--- src/rtl/bpu_pkg.sv ---
// Shared types and constants for the branch prediction unit.
// Holds jump-kind encodings, branch condition codes, counter states and the BTB entry type.
package bpu_pkg;

    // Storage width for BTB tag/target fields; XLEN must not exceed this.
    localparam int BPU_W = 32;

    typedef enum logic [1:0] {
        JMP_NONE   = 2'b00,
        JMP_BRANCH = 2'b01,
        JMP_JAL    = 2'b10,
        JMP_JALR   = 2'b11
    } jmp_e;

    localparam logic [2:0] F3_BEQ  = 3'b000;
    localparam logic [2:0] F3_BNE  = 3'b001;
    localparam logic [2:0] F3_BLT  = 3'b100;
    localparam logic [2:0] F3_BGE  = 3'b101;
    localparam logic [2:0] F3_BLTU = 3'b110;
    localparam logic [2:0] F3_BGEU = 3'b111;

    localparam logic [1:0] SNT = 2'b00;
    localparam logic [1:0] WNT = 2'b01;
    localparam logic [1:0] WT  = 2'b10;
    localparam logic [1:0] ST  = 2'b11;

    typedef enum logic {
        KIND_BRANCH = 1'b0,
        KIND_JUMP   = 1'b1
    } btb_kind_e;

    typedef struct packed {
        logic             valid;
        logic [BPU_W-1:0] tag;
        logic [BPU_W-1:0] target;
        btb_kind_e        kind;
    } btb_entry_t;

    // Two-bit saturating counter step.
    function automatic logic [1:0] ctr_step(input logic [1:0] c, input logic up);
        if (up) begin
            return (c == ST) ? ST : c + 2'd1;
        end
        return (c == SNT) ? SNT : c - 2'd1;
    endfunction

endpackage

--- src/rtl/br_cond_eval.sv ---
// Branch condition evaluator: maps funct3 and compare flags to a taken bit.
// Ports: fun3, n, z, c (no-borrow), v in; cond out. Undefined codes give 0.
module br_cond_eval
    import bpu_pkg::*;
(
    input  logic [2:0] fun3,
    input  logic       n,
    input  logic       z,
    input  logic       c,
    input  logic       v,
    output logic       cond
);

    always_comb begin
        cond = 1'b0;
        case (fun3)
            F3_BEQ:  cond = z;
            F3_BNE:  cond = ~z;
            F3_BLT:  cond = n ^ v;
            F3_BGE:  cond = ~(n ^ v);
            F3_BLTU: cond = ~c;
            F3_BGEU: cond = c;
            default: cond = 1'b0;
        endcase
    end

endmodule

--- src/rtl/branch_pred_unit.sv ---
// Branch prediction unit: direct-mapped BHT + tagged BTB looked up in Fetch,
// trained and resolved in Execute, with redirect PC and saturating statistics.
// Ports: clk, reset (sync, active-high); PCF -> PredTakenF/PredTargetF;
// Execute inputs ValidE, JmpE, Fun3E, N/Z/C/V, PCE, TargetE, PredTakenE, PredTargetE;
// outputs PCJmpE, MispredictE, RedirectPCE, BrCount, MissCount.
module branch_pred_unit
    import bpu_pkg::*;
#(
    parameter int XLEN    = 32,
    parameter int IDX_W   = 4,
    parameter int CNT_W   = 16,
    parameter bit PRED_EN = 1'b1
) (
    input  logic             clk,
    input  logic             reset,
    input  logic [XLEN-1:0]  PCF,
    output logic             PredTakenF,
    output logic [XLEN-1:0]  PredTargetF,
    input  logic             ValidE,
    input  logic [1:0]       JmpE,
    input  logic [2:0]       Fun3E,
    input  logic             N,
    input  logic             Z,
    input  logic             C,
    input  logic             V,
    input  logic [XLEN-1:0]  PCE,
    input  logic [XLEN-1:0]  TargetE,
    input  logic             PredTakenE,
    input  logic [XLEN-1:0]  PredTargetE,
    output logic             PCJmpE,
    output logic             MispredictE,
    output logic [XLEN-1:0]  RedirectPCE,
    output logic [CNT_W-1:0] BrCount,
    output logic [CNT_W-1:0] MissCount
);

    localparam int DEPTH = 1 << IDX_W;

    btb_entry_t btb [DEPTH];
    logic [1:0] ctr [DEPTH];

    logic [IDX_W-1:0] idx_f;
    logic [IDX_W-1:0] idx_e;
    logic [BPU_W-1:0] tag_f;
    logic [BPU_W-1:0] tag_e;
    logic             hit_f;
    logic             hit_e;
    logic             cond_e;
    btb_entry_t       wr_entry;

    // Shifting the whole PC keeps every PC bit in the tag path.
    assign idx_f = PCF[IDX_W+1:2];
    assign idx_e = PCE[IDX_W+1:2];
    assign tag_f = BPU_W'(PCF >> (IDX_W + 2));
    assign tag_e = BPU_W'(PCE >> (IDX_W + 2));

    assign hit_f = btb[idx_f].valid && (btb[idx_f].tag == tag_f);
    assign hit_e = btb[idx_e].valid && (btb[idx_e].tag == tag_e);

    // Lookup sees pre-edge table state; no bypass from same-cycle training.
    assign PredTakenF = PRED_EN && !reset && hit_f &&
                        (btb[idx_f].kind == KIND_JUMP || ctr[idx_f] >= WT);
    assign PredTargetF = (!reset && hit_f) ? btb[idx_f].target[XLEN-1:0] : '0;

    br_cond_eval u_cond (
        .fun3 (Fun3E),
        .n    (N),
        .z    (Z),
        .c    (C),
        .v    (V),
        .cond (cond_e)
    );

    assign PCJmpE = ValidE && ((JmpE == JMP_BRANCH && cond_e) || JmpE[1]);

    assign MispredictE = ValidE && !reset &&
                         ((PredTakenE != PCJmpE) ||
                          (PCJmpE && PredTargetE != TargetE));

    assign RedirectPCE = PCJmpE ? TargetE : PCE + XLEN'(4);

    always_comb begin
        wr_entry        = '0;
        wr_entry.valid  = 1'b1;
        wr_entry.tag    = tag_e;
        wr_entry.target = BPU_W'(TargetE);
        wr_entry.kind   = (JmpE == JMP_JAL) ? KIND_JUMP : KIND_BRANCH;
    end

    always_ff @(posedge clk) begin
        if (reset) begin
            for (int i = 0; i < DEPTH; i++) begin
                btb[i] <= '0;
                ctr[i] <= WNT;
            end
        end else if (ValidE && PRED_EN) begin
            unique case (JmpE)
                JMP_BRANCH: begin
                    ctr[idx_e] <= ctr_step(ctr[idx_e], PCJmpE);
                    if (PCJmpE) begin
                        btb[idx_e] <= wr_entry;
                    end
                end
                JMP_JAL: begin
                    btb[idx_e] <= wr_entry;
                end
                JMP_JALR: begin
                end
                JMP_NONE: begin
                    // A non-jump sitting in the BTB means the entry is stale.
                    if (hit_e) begin
                        btb[idx_e].valid <= 1'b0;
                    end
                end
            endcase
        end
    end

    always_ff @(posedge clk) begin
        if (reset) begin
            BrCount   <= '0;
            MissCount <= '0;
        end else begin
            if (ValidE && JmpE == JMP_BRANCH && !(&BrCount)) begin
                BrCount <= BrCount + CNT_W'(1);
            end
            if (MispredictE && !(&MissCount)) begin
                MissCount <= MissCount + CNT_W'(1);
            end
        end
    end

endmodule

--- config.mk ---
export PLATFORM = asap7
export DESIGN_NAME = branch_pred_unit
export DESIGN_NICKNAME = d
export VERILOG_FILES = /design/src/rtl/bpu_pkg.sv /design/src/rtl/br_cond_eval.sv /design/src/rtl/branch_pred_unit.sv
export SDC_FILE = /design/constraint.sdc
export NUM_CORES = 2
export LEC_CHECK = 0
export ABC_AREA = 1
export BUFFER_PORTS_ARGS = -buffer_cell BUFx4_ASAP7_75t_R
export CAP_MARGIN = 20
export CORE_ASPECT_RATIO = 1.75
export CORE_MARGIN = 1.2
export CORE_UTILIZATION = 45
export CORNER = TC
export CTS_CLUSTER_DIAMETER = 5
export DETAILED_ROUTE_END_ITERATION = 12
export PLACE_DENSITY_LB_ADDON = 0.12
export SYNTH_ARGS = -nofsm -noshare
export SYNTH_HDL_FRONTEND = slang
export SYNTH_SLANG_ARGS = --single-unit
--- constraint.sdc ---
# times in ps, capacitances in fF
create_clock -name clk -period 490 [get_ports clk]
set_input_delay 24.5 -clock clk [delete_from_list [all_inputs] [get_ports clk]]
set_output_delay 24.5 -clock clk [all_outputs]
set_load 10 [all_outputs]
== Word level (Yosys, flattened, before mapping) ==
Memories as Yosys holds them, arrays and structs flattened.
Index checks and enable logic that the tools add are counted.
Storage, ports and cells
  bits in writable memories: 992
  output and inout port bits: 99
  logic and storage cells: 94
  register bits: 32
  memories kept: 2
Cells by class
  equal/unequal tests: 12
  $lt $le $gt $ge: 1
  add/sub/neg operators: 5
  reductions and logical operators: 25
  bitwise operators: 6
  mux-type cells: 41
Memory list
  btb: depth 16, bits a word 60, read ports 2, clocked after Yosys merged registers in 0, write ports 16, RTL line branch_pred_unit.sv:39  | btb_entry_t btb [DEPTH];
  ctr: depth 16, bits a word 2, read ports 2, clocked after Yosys merged registers in 0, write ports 16, RTL line branch_pred_unit.sv:40  | logic [1:0] ctr [DEPTH];
Operator list (number)
  2-to-1 mux 60 bit: 2
  equality test 32 x 26 -> 1 bit: 2
  2-to-1 mux 32 bit: 2
  OR reduction 60 bit: 1
  adder 16 x 1 -> 16 bit, second input constant: 2
  adder 32 x 3 -> 32 bit, second input constant: 1
  != test 32 bit: 1
  AND reduction 16 bit: 2
  2-to-1 mux 1 bit: 25
  2-to-1 mux 2 bit: 9
  equality test 3 bit, second input constant: 4
  logical AND 1 bit: 12
  2-to-1 mux 4 bit: 2
  one-hot mux 1 bit (6 select lines): 1
  equality test 2 bit, second input constant: 2
  zero test 2 bit: 2
  equality test 3 x 1 -> 1 bit, second input constant: 1
  zero test 1 bit: 3
  zero test 3 bit: 1
  logical OR 1 bit: 3
  NOT 1 bit: 3
  adder 2 x 1 -> 2 bit, second input constant: 1
  equality test 2 x 1 -> 1 bit, second input constant: 1
  greater-or-equal comparator 2 bit, second input constant: 1
  other kinds (5): 6

== Logic depth before layout (Yosys ltp) ==
  depth after elaboration: 15
  depth in mapped cells: 17

== By module ==
Synthesis repeated with hierarchy kept, for this count alone.
Second synthesis, totals
  cells, all modules: 7345
  area total of the unflattened synthesis: 864.273 um2
By module, submodules not included
  branch_pred_unit: instances 1, area an instance 862.334 um2, cells each 7326, sequential area each 298.598 um2
  br_cond_eval: instances 1, area an instance 1.939 um2, cells each 19, sequential area each 0.000 um2

== Worst setup path after synthesis ==
OpenSTA, ideal clock, no wires.
  kind: flip-flop to flip-flop
  start: reg MissCount[2]
  end: reg MissCount[10]
  cell stages (with the launch flop): 13
  data required time: 468.5 ps
  setup slack: 102.4 ps
  clock period less this slack: 387.6 ps
  arrival time: 366.1 ps
  path through: DFFHQNx1 -> INVx1 -> NAND2x1 -> NOR2x1 -> NAND2x1 -> NOR2x1 -> NAND3x1 -> OR4x1 -> NOR2x1 -> INVx1 -> BUFx2 -> NAND3x1 -> AOI21x1
Between the ends
  longest elaborated chain between the ends: 3
  elaborated cells on any way between the ends: 4
  those cells by class: add/sub (1); reduce/logical (3)
Ends and longest elaborated chain
  from (decl): RTL line branch_pred_unit.sv:34  | output logic [CNT_W-1:0] MissCount
  from (signal assigned): RTL line branch_pred_unit.sv:128  | MissCount <= MissCount + CNT_W'(1);
  parallel branches: the longest is 3 deep, another holds adder 16 x 1 -> 16 bit
Several ways; the timed one is not identified.
A chain may end at the register's enable or synchronous reset.

==> results.sh <==
export IMPL_port_buffers=237
export IMPL_layout_setup_ws_ps=-37.7
export IMPL_detail_route_wl_per_cell_um=3.92
export IMPL_clockRootBuffer="BUFx16f"
export IMPL_hp_class="in2reg"
export IMPL_worstSetupPathType="reg2out"
export IMPL_violations="slew limit, setup timing"
export IMPL_ant_nets=0
export IMPL_drtIter0Drc=928
export IMPL_cts_htree_levels=3
export IMPL_vias=62467
export IMPL_synth_fp_nets=6278
export IMPL_crit_path_max_fanout=6
export IMPL_grt_overflow_total=0
export IMPL_cp_data_required_time_ps=466
export IMPL_ys_warnings_count=1
export IMPL_remaining_drc_errors=0
export IMPL_numCtsBuffers=114
export IMPL_outcome="complete, but fails checks"
export IMPL_clk_pin_slew_ps=14
export IMPL_dieArea_sq_mm=0.00207
export IMPL_synth_cells=6137
export IMPL_period_share_pct=108
export IMPL_ys_async_sr_fraction_pct=0
export IMPL_grtUsageTotal_pct=15.2
export IMPL_start_kind="flip-flop"
export IMPL_clock_latency_ps=111
export IMPL_ios=240
export IMPL_worstRegToRegCells=12
export IMPL_slew_headroom_pct=-7.51
export IMPL_dp_hpwl_mm=17.7
export IMPL_rsz0062_at_grt="true"
export IMPL_cts_tree="built"
export IMPL_nets=6426
export IMPL_cp_end_kind="output port"
export IMPL_synth_flop_cell="DFFHQNx1"
export IMPL_whs_path_depth=5
export IMPL_die_h_um=59.2
export IMPL_gp_congestion=0.604
export IMPL_start_util_pct=45.4
export IMPL_preCtsSetupSlack_ps=-15.9
export IMPL_areaGrowthSynthToFinish_pct=12.6
export IMPL_slew_viol_final=35
export IMPL_tns_ps=-1008
export IMPL_fp_dieW_um=34.9
export IMPL_grt_pass1_vias=54609
export IMPL_dr_pass1_iters=4
export IMPL_ys_ff_latch=1024
export IMPL_cp_arrival_ps=503
export IMPL_syn_avg_cell_area_sq_um=0.135
export IMPL_grt_start_max_net_pins=124
export IMPL_num_antenna_cells=0
export IMPL_powerDensity_mw_per_mm2=7920
export IMPL_synthDistinctLibCells=45
export IMPL_viasPerCell=9.05
export IMPL_finalHoldViolations=0
export IMPL_power_uw=7410
export IMPL_clk_path_buf_depth=3
export IMPL_syn_area_sq_um=831
export IMPL_cts_sinks=1024
export IMPL_finalCoreUtilization_pct=51.2
export IMPL_rows=209
export IMPL_clock_skew_ps=16.0
export IMPL_cap_violations=0
export IMPL_fmax_ghz=1.89
export IMPL_ir_worst_vdd_v=0.00563
export IMPL_seq_area_frac_synth_pct=36.0
export IMPL_tightest_slew_ps=344
export IMPL_core_area_sq_mm=0.00183
export IMPL_holdWs_ps=14.5
export IMPL_grt_pass1_wl_mm=37.6
export IMPL_total_leakage_power_uw=0.849
export IMPL_drive_gt1_share_pct=19.2
export IMPL_finalCriticalPeriod_ps=528
export IMPL_finalSetupViolCount=33
export IMPL_wirelength_mm=27.0
==> worst max-delay path: stages, from the launching register on <==
cell,delay (ps)
DFFHQNx1,56
INVx1,17
OA21x2,25
AOI21x1,10
NAND2x1,26
INVx1,14
NOR2x1,14
OAI21x1,12
NAND2x1,21
NOR2x1,28
NAND2x1,18
NOR2x1,18
NAND2x2,27
BUFx6f,31
BUFx12f,27
NOR3x2,13
BUFx6f,27
==> registers in the layout (all words and copies together), names as in the netlist <==
register / cells
ctr: 32
BrCount: 16
btb: 960
MissCount: 16
==> cell type report <==
class                   instances  area [sq um]
clock buffers                 145          56.6
clock inverters                68          13.8
fillers                      9204           893
inverters                     398          18.1
multi-input cells            4127           463
flip-flops and latches       1024           299
well taps                     523          15.3
repair buffers                620          70.1
==> cells by family (layout without fill, tap and decap cells) <==
group | count (synthesis) | after routing | share of synthesized area (%)
compound gates | 2678 | 2678 | 38.2
xor+xnor | 74 | 74 | 1.43
fa+ha+maj | 1 | 1 | 0.0158
buf+inv | 986 | 1231 | 8.38
flops | 1024 | 1024 | 36.0
simple gates | 1374 | 1374 | 16.1
==> metrics by stage <==
step / cells / instance area [sq um]
detailed placement: 6612 / 855
global route: 6905 / 935
floorplan: 6137 / 831
CTS: 6866 / 931
global placement: 6612 / 855
finish: 6905 / 935
==> cell usage in the layout (no fill, tap or decap), types with 153 or more instances in the layout <==
master | synthesis | layout
NAND2x1 | 335 | 334
AO21x1 | 794 | 794
INVx1 | 385 | 378
OAI22x1 | 955 | 955
OAI21x1 | 375 | 375
AND2x2 | 153 | 153
AOI21x1 | 456 | 456
BUFx4 | 1 | 199
BUFx3 | 84 | 218
DFFHQNx1 | 1024 | 1024
NOR2x1 | 569 | 568
==> synthesized netlist by cell type (16+ instances only) <==
master,instances,area (sq um)
OA21x2,71,7.25
NOR3x2,30,8.75
OR3x1,46,4.02
BUFx3,84,7.35
NAND2x1,335,29.3
AO21x1,794,69.5
NAND2x2,16,2.33
AOI21x1,456,53.2
BUFx6f,31,4.52
NOR3x1,20,3.21
AND2x2,153,13.4
DFFHQNx1,1024,299
BUFx2,418,30.5
NOR2x1,569,49.8
BUFx4f,28,3.27
XOR2x2,59,9.46
AND3x1,116,10.1
NAND3x1,53,8.50
OAI21x1,375,43.7
INVx1,385,16.8
BUFx12f,21,5.51
OAI22x1,955,139
==> power breakdown <==
part           internal, uW  leakage [uW]  switching [uW]
Sequential             2510         0.224            14.5
Combinational           277         0.522             569
Clock                  2710         0.103            1330
Total                  5500         0.849            1910
==> layer usage <==
| metal | wire length (um) | vias to the layer above | GRT usage [%] |
|---|---|---|---|
| M2 | 9270 | 36234 | 32.7 |
| M4 | 2490 | 436 | 2.64 |
| M3 | 14600 | 4036 | 34.9 |
| M7 | 13 | - | 0.0641 |
| M6 | 1 | 2 | 0 |
| M1 | - | 21753 | - |
| M5 | 656 | 6 | 2.72 |
==> timing repair <==
| action | CTS | global route |
|---|---|---|
| gates cloned | 1 | 0 |
| pin swaps | 15 | 7 |
| setup buffers | 8 | 38 |
| setup endpoints to repair | 33 | 33 |
| gates resized for setup | 85 | 8 |
| hold buffers | 32 | 0 |
| endpoints found under the hold margin | 302 | 0 |
==> path summary, 6_finish.rpt <==
kind                start  slack [ps]             to
max            btb[8][38]         -38     PredTakenF
min reg2reg   btb[12][10]          50    btb[12][10]
min           TargetE[25]          15     btb[0][26]
max reg2reg  MissCount[0]          79  MissCount[11]
(Power assumes the default switching activity.)
